--- src/rtl/clk_pkg.sv ---
// Shared definitions for the multi-channel clock divider.
package clk_pkg;

  localparam int unsigned CNT_W_DEF = 32;
  localparam int unsigned NCH_MAX   = 8;
  localparam int unsigned CFG_CH_W  = 3;

  typedef enum logic [1:0] {
    RUN  = 2'd0,
    HELD = 2'd1,
    STEP = 2'd2
  } ch_state_e;

endpackage

--- src/rtl/clk_div_ch.sv ---
// One divided-clock channel: half-period counter, toggle output and run/hold/step control.
module clk_div_ch
  import clk_pkg::*;
#(
  parameter int unsigned      CNT_W     = CNT_W_DEF,
  parameter logic [CNT_W-1:0] HALF_INIT = '0
) (
  input  logic             clk_board,
  input  logic             rst,
  input  logic             stop,
  input  logic             step,
  input  logic             sync,
  input  logic             cfg_wr,
  input  logic [CNT_W-1:0] cfg_half,
  output logic             clk_out,
  output logic             tick,
  output logic             step_busy
);

  ch_state_e        state;
  logic [CNT_W-1:0] cnt;
  logic [CNT_W-1:0] half;
  logic             counting;
  logic             term;

  // A config write restarts the half-period, so it swallows a coincident terminal count.
  assign counting = (state == STEP) || ((state == RUN) && !stop);
  assign term     = counting && !cfg_wr && (cnt == half);

  always_ff @(posedge clk_board) begin
    if (rst) begin
      state     <= RUN;
      cnt       <= '0;
      half      <= HALF_INIT;
      clk_out   <= 1'b0;
      tick      <= 1'b0;
      step_busy <= 1'b0;
    end else begin
      if (cfg_wr) half <= cfg_half;

      if (sync) begin
        // Phase realignment only; control state is left alone.
        cnt     <= '0;
        clk_out <= 1'b0;
        tick    <= 1'b0;
      end else begin
        tick <= term && !clk_out;

        if (term) begin
          cnt     <= '0;
          clk_out <= !clk_out;
        end else if (cfg_wr) begin
          cnt <= '0;
        end else if (counting) begin
          cnt <= cnt + CNT_W'(1);
        end

        case (state)
          RUN: begin
            if (stop) state <= HELD;
          end
          HELD: begin
            if (!stop) begin
              state <= RUN;
            end else if (step) begin
              state     <= STEP;
              step_busy <= 1'b1;
            end
          end
          STEP: begin
            // Releasing stop mid-step resumes free running; otherwise the falling edge ends the step.
            if (!stop) begin
              state     <= RUN;
              step_busy <= 1'b0;
            end else if (term && clk_out) begin
              state     <= HELD;
              step_busy <= 1'b0;
            end
          end
          default: begin
            state     <= RUN;
            step_busy <= 1'b0;
          end
        endcase
      end
    end
  end

endmodule

--- src/rtl/clk_gen.sv ---
// Bank of independent clock-divider channels sharing one config port and a global sync.
module clk_gen
  import clk_pkg::*;
#(
  parameter int unsigned            NCH      = 2,
  parameter int unsigned            CNT_W    = CNT_W_DEF,
  parameter logic [NCH*CNT_W-1:0]   DIV_INIT = {32'd49999, 32'd2499999}
) (
  input  logic                clk_board,
  input  logic                rst,
  input  logic [NCH-1:0]      stop,
  input  logic [NCH-1:0]      step,
  input  logic                sync,
  input  logic                cfg_we,
  input  logic [CFG_CH_W-1:0] cfg_ch,
  input  logic [CNT_W-1:0]    cfg_half,
  output logic [NCH-1:0]      clk_out,
  output logic [NCH-1:0]      tick,
  output logic [NCH-1:0]      step_busy
);

  logic [NCH-1:0] cfg_wr_c;

  for (genvar c = 0; c < int'(NCH); c++) begin : g_ch
    // Out-of-range channel numbers never match any instance and are dropped.
    assign cfg_wr_c[c] = cfg_we && (cfg_ch == CFG_CH_W'(c));

    clk_div_ch #(
      .CNT_W     (CNT_W),
      .HALF_INIT (DIV_INIT[c*CNT_W +: CNT_W])
    ) u_ch (
      .clk_board (clk_board),
      .rst       (rst),
      .stop      (stop[c]),
      .step      (step[c]),
      .sync      (sync),
      .cfg_wr    (cfg_wr_c[c]),
      .cfg_half  (cfg_half),
      .clk_out   (clk_out[c]),
      .tick      (tick[c]),
      .step_busy (step_busy[c])
    );
  end

endmodule

--- config.mk ---
export PLATFORM = ihp-sg13g2
export DESIGN_NAME = clk_gen
export DESIGN_NICKNAME = d
export VERILOG_FILES = /design/src/rtl/clk_pkg.sv /design/src/rtl/clk_div_ch.sv /design/src/rtl/clk_gen.sv
export SDC_FILE = /design/constraint.sdc
export NUM_CORES = 1
export LEC_CHECK = 0
export BUFFER_PORTS_ARGS = -buffer_cell sg13g2_buf_1
export CAP_MARGIN = 15
export CORE_MARGIN = 35
export CORE_UTILIZATION = 61
export DETAILED_ROUTE_END_ITERATION = 6
export GPL_TIMING_DRIVEN = 0
export HOLD_SLACK_MARGIN = 0.15
export PLACE_DENSITY = 0.83
export SETUP_SLACK_MARGIN = 0.2
export SLEW_MARGIN = 30
export SYNTH_ARGS = -nofsm -noshare
export SYNTH_HDL_FRONTEND = slang
export SYNTH_SLANG_ARGS = --single-unit
--- constraint.sdc ---
create_clock -name clk_board -period 1.5 [get_ports clk_board]
set_input_delay 0.225 -clock clk_board [delete_from_list [all_inputs] [get_ports clk_board]]
set_output_delay 0.225 -clock clk_board [all_outputs]
set_load 0.02 [all_outputs]
==> summary.md, run 1 <==
| Metric | Value |
|---|---|
| Die width | `221.0 µm` |
| Num rows | `39` |
| Placed Area | `15570 µm²` |
| Die area | `48830 µm²` |
| CP delay by family, top | `simple AND/OR/NAND/NOR gates` |
| Worst hold slack | `186.8 ps` |
| Failing checks | `max-fanout violations, negative setup slack` |
| Number of buffers created by CTS | `49` |
| Worst Setup SP | `g_ch[0].u_ch.cnt[26]$_SDFFE_PP0P_` |
| H-tree Lvls | `5` |
| PwrDens | `514.5 nW/µm²` |
| Routability cong. | `0.5542` |
| WL Metal4 | `5.717 mm` |
| Final hold violations | `0` |
| First-pass DRT Iterations | `5` |
| Vias | `7987` |
| Syn Area/Cell | `17.17 µm²` |
| Root buf cell | `buf_8` |
| TritonCTS clock tree | `done` |
| Height of the die | `221.0 µm` |
| Maximum vdd drop | `9.216 mV` |
| Core Footprint | `22220 µm²` |
| Synth Register Bits | `138` |
| Num Clock Sinks | `138` |
| Max-Cap Viols | `0` |
| Maximum clock rate | `0.6064 GHz` |
| Yosys cell types | `32` |
| Wire per inst | `36.19 µm` |
| Nets | `1213` |
| PnR worst setup slack | `-149.0 ps` |
| Worst-skew pair later-pin latency | `370 ps` |
| Final WL | `42.63 mm` |
| Unrepaired setup endpoints after global routing | `yes` |
| GRT Metal2 Usage | `25.08%` |
| Worst slew margin | `81.85%` |
| Share of cells above drive strength 1 | `19.69%` |
| Antenna cells | `0` |
| Pleak | `0.3668 µW` |
| Status | `finished with violations` |
| Synth warnings | `1` |
| Sequential-to-total area share from yosys stat | `48.62%` |
| DRC | `0` |
| PnR Total Power | `10070 µW` |
| Slew Limit Fails | `0` |
| Dpl ws | `-521.3 ps` |
| # Taps | `0` |
| Number of global-route vias before repair | `7192` |
| Starting Density | `62.58%` |
| Startpoint types | `register` |
| Final period util | `109.9%` |
| Final Non-Filler Cells | `1178` |
| Predominant post-synthesis flop cell | `dfrbpq_1` |
| Worst reg2reg path depth | `9` |
| Global-route wire length before repair | `53.47 mm` |
| Slowest CP cell | `nor4_2` |
| CP max FO | `8` |
| IO Count | `49` |
| Congestion Overflow GR | `0` |
| Final setup violation count | `68` |
| Placed cells | `1040` |
| Hold crit path type | `primary input to register` |
| Worst r2r dst | `g_ch[0].u_ch.cnt[16]$_SDFFE_PP0P_` |
| Busiest grt layer | `Metal2` |
| Max-fanout violation count | `1` |
| CP bufs+invs | `4` |
| Worst EP arrival | `1890 ps` |
| Post-route ant nets | `0` |
| Initial antenna violation count | `0` |
| Most used cell, CP | `buf_16` |
| RR Startpoint | `g_ch[0].u_ch.cnt[26]$_SDFFE_PP0P_` |
| Metal3 wire len | `16.78 mm` |
| Minimum clock period | `1649 ps` |
| End of the critical path | `g_ch[0].u_ch.cnt[16]$_SDFFE_PP0P_` |
| Crit. End Element | `register` |
| Vias per std cell | `6.780` |
| IO Port Bufs | `48` |
| Register-to-register setup slack | `-150 ps` |
| Critical Path RT | `1740 ps` |
| Metal2 WL | `19.98 mm` |
| Worst Clk Skew | `9.403 ps` |
| Fillers | `585` |
| Synthesized area | `13910 µm²` |
| Metal3 Use GR | `13.97%` |
| Clk buf depth | `3` |
| Cell Chain, Critical Path | `xor2_1 > nor4_2 > nand4_1 > nor4_2 > buf_8 > buf_16 > buf_16 > buf_16 > nor3_2` |
| Final Instance Area | `19570 µm²` |
| Crit Path Category | `register to register` |
| Post-Syn Instances | `810` |
| Worst slew pin tran | `455.0 ps` |
| GRT Total Usage | `9.669%` |
| Synthesis-to-layout area growth | `40.72%` |
| First DRT Iteration DRCs | `827` |
| WP depth | `9` |
| Detailed placement HPWL | `21.41 mm` |
| GR Layer Usage Metal4 | `0.8896%` |
| CP max stage delay | `280 ps` |
| Largest net degree at the start of global routing | `17` |
| CTS clk-pin slew, worst paths | `30 ps` |
-- worst min-delay path, delay by kind of cell --
family	cells	cell delay (ps)
buffers and inverters	1	110
AND/OR/NAND/NOR	1	110
AO/OA/AOI/OAI	1	80
-- through the flow --
stage / setup TNS (ps) / util, %
2_1_floorplan: 0 / -
3_3_place_gp: 0 / 68.63
3_5_place_dp: -28460 / 70.10
4_1_cts: 0 / 84.79
5_1_grt: -9458 / 88.07
6_report: -6004 / 88.07
-- report_power, final --
| part | internal, µW | switching (µW) |
|---|---|---|
| Combinational | 143 | 255 |
| Sequential | 4980 | 29.6 |
| Clock | 3180 | 1480 |
-- cell families after synthesis --
logic type	share of synthesized area, %
AND/OR/NAND/NOR	26.58
other	0.05219
buffers and inverters	7.333
multiplexers	0.2610
AO/OA/AOI/OAI	3.797
XOR/XNOR	13.36
flip-flops	48.62
-- what timing repair did --
action / CTS / global route
hold buffers: 37 / 1
setup buffers: 21 / 20
endpoints found under the setup margin: 72 / 74
hold endpoints to repair: 68 / 1
pin swaps: 55 / 35
gates resized for setup: 128 / 61
-- how the worst min path moves through the flow --
stage / from / to / slack [ps] / cells past startpoint
6_report: stop[0] / g_ch[0].u_ch.step_busy$_SDFFE_PP0P_ / 190 / 3
3_3_place_gp: g_ch[1].u_ch.half[13]$_SDFFE_PP0P_ / g_ch[1].u_ch.half[13]$_SDFFE_PP0P_ / 300 / 2
2_1_floorplan: g_ch[0].u_ch.half[29]$_SDFFE_PP0P_ / g_ch[0].u_ch.half[29]$_SDFFE_PP0P_ / 290 / 2
5_1_grt: rst / g_ch[0].u_ch.step_busy$_SDFFE_PP0P_ / 180 / 4
3_5_place_dp: g_ch[1].u_ch.half[18]$_SDFFE_PP0P_ / g_ch[1].u_ch.half[18]$_SDFFE_PP0P_ / 300 / 2
4_1_cts: stop[1] / g_ch[1].u_ch.state[0]$_SDFFE_PP0P_ / 150 / 3
-- routing by layer --
layer / part of all wire [%] / vias to the layer above
Metal5: 0.37 / -
Metal1: - / 3478
Metal2: 47 / 3791
Metal3: 39 / 686
Metal4: 13 / 32
-- cell usage in the layout, fill, tap and decap left out, types with 3 or more instances in the layout --
master         Yosys  routed
buf_1             42     140
nand4_1           25      25
buf_4              6       9
nor2_1            12      11
buf_8             15      55
nor2b_1            3       3
a21oi_1           43      43
nand3_1           44      44
buf_2              8      16
xor2_1            70      70
nor3_1            72      21
dfrbpq_1         138     114
nand2_1          155     155
dlygate4sd3_1      0      38
inv_1             12      21
buf_16             3      37
dfrbpq_2           0      24
tiehi              1     138
and3_1             6       6
xnor2_1           58      58
a221oi_1           4       4
nor4_1            34      10
nor3_2             0      51
and2_1            17      17
o21ai_1            6       6
and4_1            13      13
nor4_2            12      36
-- cells in the mapped netlist (all sizes together) (13+ instances only) --
| cell | n | area [µm²] |
|---|---|---|
| nand2 | 155 | 1125 |
| dfrbpq | 138 | 6760 |
| buf | 74 | 954.4 |
| nor3 | 72 | 653.2 |
| xor2 | 70 | 1016 |
| xnor2 | 58 | 841.9 |
| nor4 | 46 | 631.4 |
| nand3 | 44 | 399.2 |
| a21oi | 43 | 390.1 |
| nand4 | 25 | 272.2 |
| and2 | 17 | 154.2 |
| and4 | 13 | 188.7 |
| nor2 | 13 | 97.98 |
-- cell type report --
class                   count  area, µm²  area share [%]
flip-flops and latches    138       6804           34.77
multi-input cells         585       6753           34.51
repair buffers            172       2293           11.72
clock buffers              49       1504           7.687
plain buffers              74       1090           5.573
tie cells                 138       1002           5.118
inverters                  12      67.13          0.3431
clock inverters            10      54.43          0.2782
-- sequential cells by signal (all words and copies together), names as in the netlist --
signal,count
g_ch.u_ch.state,4
g_ch.u_ch.tick,2
g_ch.u_ch.clk_out,2
g_ch.u_ch.half,64
g_ch.u_ch.cnt,64
g_ch.u_ch.step_busy,2
(Power assumes the default switching activity.)
==> inputs of run 2 (changes only) <==
--- a/config.mk
+++ b/config.mk
@@ -8,13 +8,14 @@
 export BUFFER_PORTS_ARGS = -buffer_cell sg13g2_buf_1
 export CAP_MARGIN = 15
 export CORE_MARGIN = 35
-export CORE_UTILIZATION = 61
+export CORE_UTILIZATION = 60
 export DETAILED_ROUTE_END_ITERATION = 6
 export GPL_TIMING_DRIVEN = 0
 export HOLD_SLACK_MARGIN = 0.15
-export PLACE_DENSITY = 0.83
+export PLACE_DENSITY = 0.82
 export SETUP_SLACK_MARGIN = 0.2
 export SLEW_MARGIN = 30
 export SYNTH_ARGS = -nofsm -noshare
 export SYNTH_HDL_FRONTEND = slang
+export SYNTH_HIERARCHICAL = 1
 export SYNTH_SLANG_ARGS = --single-unit
==> run 2 against run 1 <==
  * The run still ends with max-fanout violations, negative setup slack unresolved
  * Die area down 3.5%
  * First-iteration DRC count down 28%
  * Final cell count down 2.3%
  * Highest routed layer unchanged
  * Clock-buffer cell count up 1
  * Register-to-register slack worse by 100 ps
  * Sequential cell count unchanged
  * Routed wire length down 17%
  * Critical endpoint is now g_ch[0].u_ch/state[0]$_SDFFE_PP0P_
  * Largest cell class unchanged
  * Largest power group unchanged
  * Critical path depth up 1
==> summary.md, run 2 <==
| Metric | Value |
|---|---|
| DRC | `0 (unchanged)` |
| Synthesis-to-layout area growth | `41.72%` |
| Starting Density | `61.56% (-1.0 points)` |
| Cell Chain, Critical Path | `xor2_1 > nor4_1 > nand4_1 > nor4_2 > buf_1 > buf_1 > buf_2 > buf_8 > a21oi_2 > a221oi_1` |
| Crit. End Element | `register` |
| Pleak | `0.3405 µW (-7.2%)` |
| Final Instance Area | `18410 µm² (-5.9%)` |
| CP max stage delay | `240 ps (-40 ps)` |
| Share of cells above drive strength 1 | `19.64% (-0.059 points)` |
| Vias per std cell | `6.127 (-9.6%)` |
| Worst EP arrival | `1980 ps (+90 ps)` |
| Startpoint of the worst hold path | `step[0]` |
| Initial antenna violation count | `0 (unchanged)` |
| Unrepaired setup endpoints after global routing | `yes` |
| Metal2 WL | `17.76 mm (-11%)` |
| PnR worst setup slack | `-253.4 ps (-104.4 ps)` |
| Congestion Overflow GR | `0 (unchanged)` |
| Final hold violations | `0 (unchanged)` |
| Post-route ant nets | `0 (unchanged)` |
| Synth area leaders | `dfrbpq_1, xor2_1, xnor2_1` |
| Worst slew pin tran | `294.1 ps (-160.9 ps)` |
| Final Non-Filler Cells | `1151 (-2.3%)` |
| Synth top area share | `52.05% (+3.4 points)` |
| Detailed placement HPWL | `20.32 mm (-5.1%)` |
| Placed Area | `14560 µm² (-6.5%)` |
| Most frequent cells in the layout | `tiehi, buf_1, dfrbpq_1` |
| Maximum clock rate | `0.5703 GHz (-6.0%)` |
| Num rows | `38 (-2.6%)` |
| Slew Limit Fails | `0 (unchanged)` |
| Worst Setup SP | `g_ch[0].u_ch/cnt[12]$_SDFFE_PP0P_` |
| Num Clock Sinks | `138 (unchanged)` |
| Max-Cap Viols | `0 (unchanged)` |
| Predominant post-synthesis flop cell | `dfrbpq_1` |
| Startpoint types | `register` |
| Maximum vdd drop | `10.50 mV (+14%)` |
| Count leader, synth | `dfrbpq_1` |
| Die area | `47140 µm² (-3.5%)` |
| Setup TNS | `-6436 ps (-432.5 ps)` |
| PnR Total Power | `10120 µW (+0.54%)` |
| Synth warnings | `5 (+4)` |
| Die width | `217.1 µm (-1.7%)` |
| Post-synth top cells | `dfrbpq_1, nand2_1, nand2b_1, nor2_1, xor2_1` |
| CP max FO | `6 (-2)` |
| Synthesized area | `12990 µm² (-6.6%)` |
| CTS clk-pin slew, worst paths | `30 ps (about the same)` |
| PwrDens | `550.0 nW/µm² (+6.9%)` |
| IO Count | `49 (unchanged)` |
| CP delay by family, top | `simple AND/OR/NAND/NOR gates` |
| TritonCTS clock tree | `done` |
| Clk buf depth | `3 (unchanged)` |
| First-pass DRT Iterations | `5 (unchanged)` |
| Minimum clock period | `1753 ps (+104.4 ps)` |
| Placed cells | `986 (-5.2%)` |
| Worst-skew pair later-pin latency | `380 ps (about the same)` |
| Syn Area/Cell | `16.82 µm² (-2.0%)` |
| IO Port Bufs | `48 (unchanged)` |
| Sequential-to-total area share from yosys stat | `52.05% (+3.4 points)` |
| WL Metal4 | `3.271 mm (-43%)` |
| Global-route wire length before repair | `46.98 mm (-12%)` |
| Max-fanout violation count | `1 (unchanged)` |
| Most used cell, CP | `buf_1` |
| Routability cong. | `0.5399 (-2.6%)` |
| Antenna cells | `0 (unchanged)` |
| Vias | `7052 (-12%)` |
| # Taps | `0 (unchanged)` |
| Status | `finished with violations` |
| Number of buffers created by CTS | `49 (unchanged)` |
| Metal3 wire len | `14.35 mm (-15%)` |
| Worst Clk Skew | `20.95 ps (+11.55 ps)` |
| Crit Path Category | `register to register` |
| Most common cell after layout, fill and taps aside | `tiehi` |
| Root buf cell | `buf_8` |
| Register-to-register setup slack | `-250 ps (-100 ps)` |
| Core Footprint | `21100 µm² (-5.0%)` |
| RR Startpoint | `g_ch[0].u_ch/cnt[12]$_SDFFE_PP0P_` |
| CP bufs+invs | `4 (unchanged)` |
| Synth Register Bits | `138 (unchanged)` |
| Final WL | `35.54 mm (-17%)` |
| Worst slew margin | `88.27% (+6.4 points)` |
| Largest net degree at the start of global routing | `17 (unchanged)` |
| Failing checks | `max-fanout violations, negative setup slack` |
| Hold crit path type | `primary input to register` |
| Post-Syn Instances | `772 (-4.7%)` |
| Final period util | `116.9% (+7.0 points)` |
| Nets | `1185 (-2.3%)` |
| Wire per inst | `30.88 µm (-15%)` |
| First DRT Iteration DRCs | `598 (-28%)` |
| Final setup violation count | `71 (+4.4%)` |
| Slowest CP cell | `nand4_1` |
| Critical Path RT | `1730 ps (about the same)` |
| Cell accounting for the most synthesized area | `dfrbpq_1` |
| Yosys cell types | `30 (-6.3%)` |
| Height of the die | `217.1 µm (-1.7%)` |
| H-tree Lvls | `5 (unchanged)` |
| GRT Total Usage | `8.616% (-1.1 points)` |
| Top flop regs | `g_ch.u_ch/cnt (64), g_ch.u_ch/half (64), g_ch.u_ch/state (4)` |
| Number of global-route vias before repair | `6628 (-7.8%)` |
-- run 2: cell count changes in the layout (fill, tap and decap cells not counted), moves of 13 or more --
| cell | change |
|---|---|
| nand2b_1 | +73 |
| nor4_2 | -20 |
| nor3_2 | -40 |
| inv_1 | +26 |
| buf_8 | -15 |
| nor3_1 | -13 |
| nand2_1 | -61 |
| nor2_2 | +57 |
| and2_1 | -14 |
-- run 2: final timing paths --
| check | endpoint | cells past startpoint |
|---|---|---|
| min | g_ch[0].u_ch/step_busy$_SDFFE_PP0P_ | 4 |
| max reg2reg | g_ch[0].u_ch/state[0]$_SDFFE_PP0P_ | 10 |
| max | g_ch[0].u_ch/state[0]$_SDFFE_PP0P_ | 10 |
| min reg2reg | g_ch[1].u_ch/half[7]$_SDFFE_PP0P_ | 2 |
-- run 2: what timing repair did --
action / 4_1_cts / 5_1_grt
hold endpoints to repair: 70 / 0
endpoints found under the setup margin: 83 / 111
setup buffers: 37 / 28
resized for setup: 147 / 40
pin swaps: 87 / 28
hold buffers: 40 / 0
-- run 2: routing by layer --
| metal | GRT usage (%) | up-vias | part of all wire [%] |
|---|---|---|---|
| Metal1 | - | 3286 | - |
| Metal2 | 21.61 | 3309 | 50 |
| Metal3 | 13.52 | 447 | 40 |
| Metal4 | 0.1717 | 10 | 9.2 |
| Metal5 | 0 | - | 0.46 |
-- run 2: worst register-to-register path: cells and delay by family, from the launching register on --
family                 cells  stage delay, ps
flip-flops                 1             220
AND/OR/NAND/NOR            3             690
AO/OA/AOI/OAI              2             170
XOR/XNOR                   1             140
buffers and inverters      4             390
-- run 2: through the flow --
step / worst slack (ps) / util [%] / hold WS (ps)
after floorplan: 174.8 / - / 283.1
after CTS: -11.06 / 85.23 / 164.2
after global placement: -220.4 / 67.97 / 295.1
final: -253.4 / 87.24 / 208.9
after detailed placement: -455.3 / 69.01 / 308.9
after global routing: -265.7 / 87.24 / 159.8
-- run 2: cells by family (layout without fill, tap and decap cells) --
family | after synthesis | count (layout) | synth area share [%]
AOI/OAI and AO/OA | 69 | 69 | 5.167
xor gates and xnor gates | 114 | 114 | 12.74
buffers and inverters | 69 | 312 | 4.135
DFF | 138 | 138 | 52.05
other | 2 | 138 | 0.1118
and+or+nand+nor | 380 | 380 | 25.79
-- run 2: cell type report --
| cell class | count | area [µm²] |
|---|---|---|
| Inverter | 37 | 201.4 |
| Tie cell | 138 | 1002 |
| Clock inverter | 10 | 54.43 |
| Multi-Input combinational cell | 563 | 6133 |
| Sequential cell | 138 | 6826 |
| Clock buffer | 50 | 1511 |
| Fill cell | 603 | 2693 |
| Timing Repair Buffer | 183 | 2175 |
| Buffer | 32 | 502.6 |
-- run 2: where the power goes --
part	switching, µW	internal, µW	total [µW]
clock	1410	3190	4590
sequential	31.7	4990	5020
combinational	261	249	510
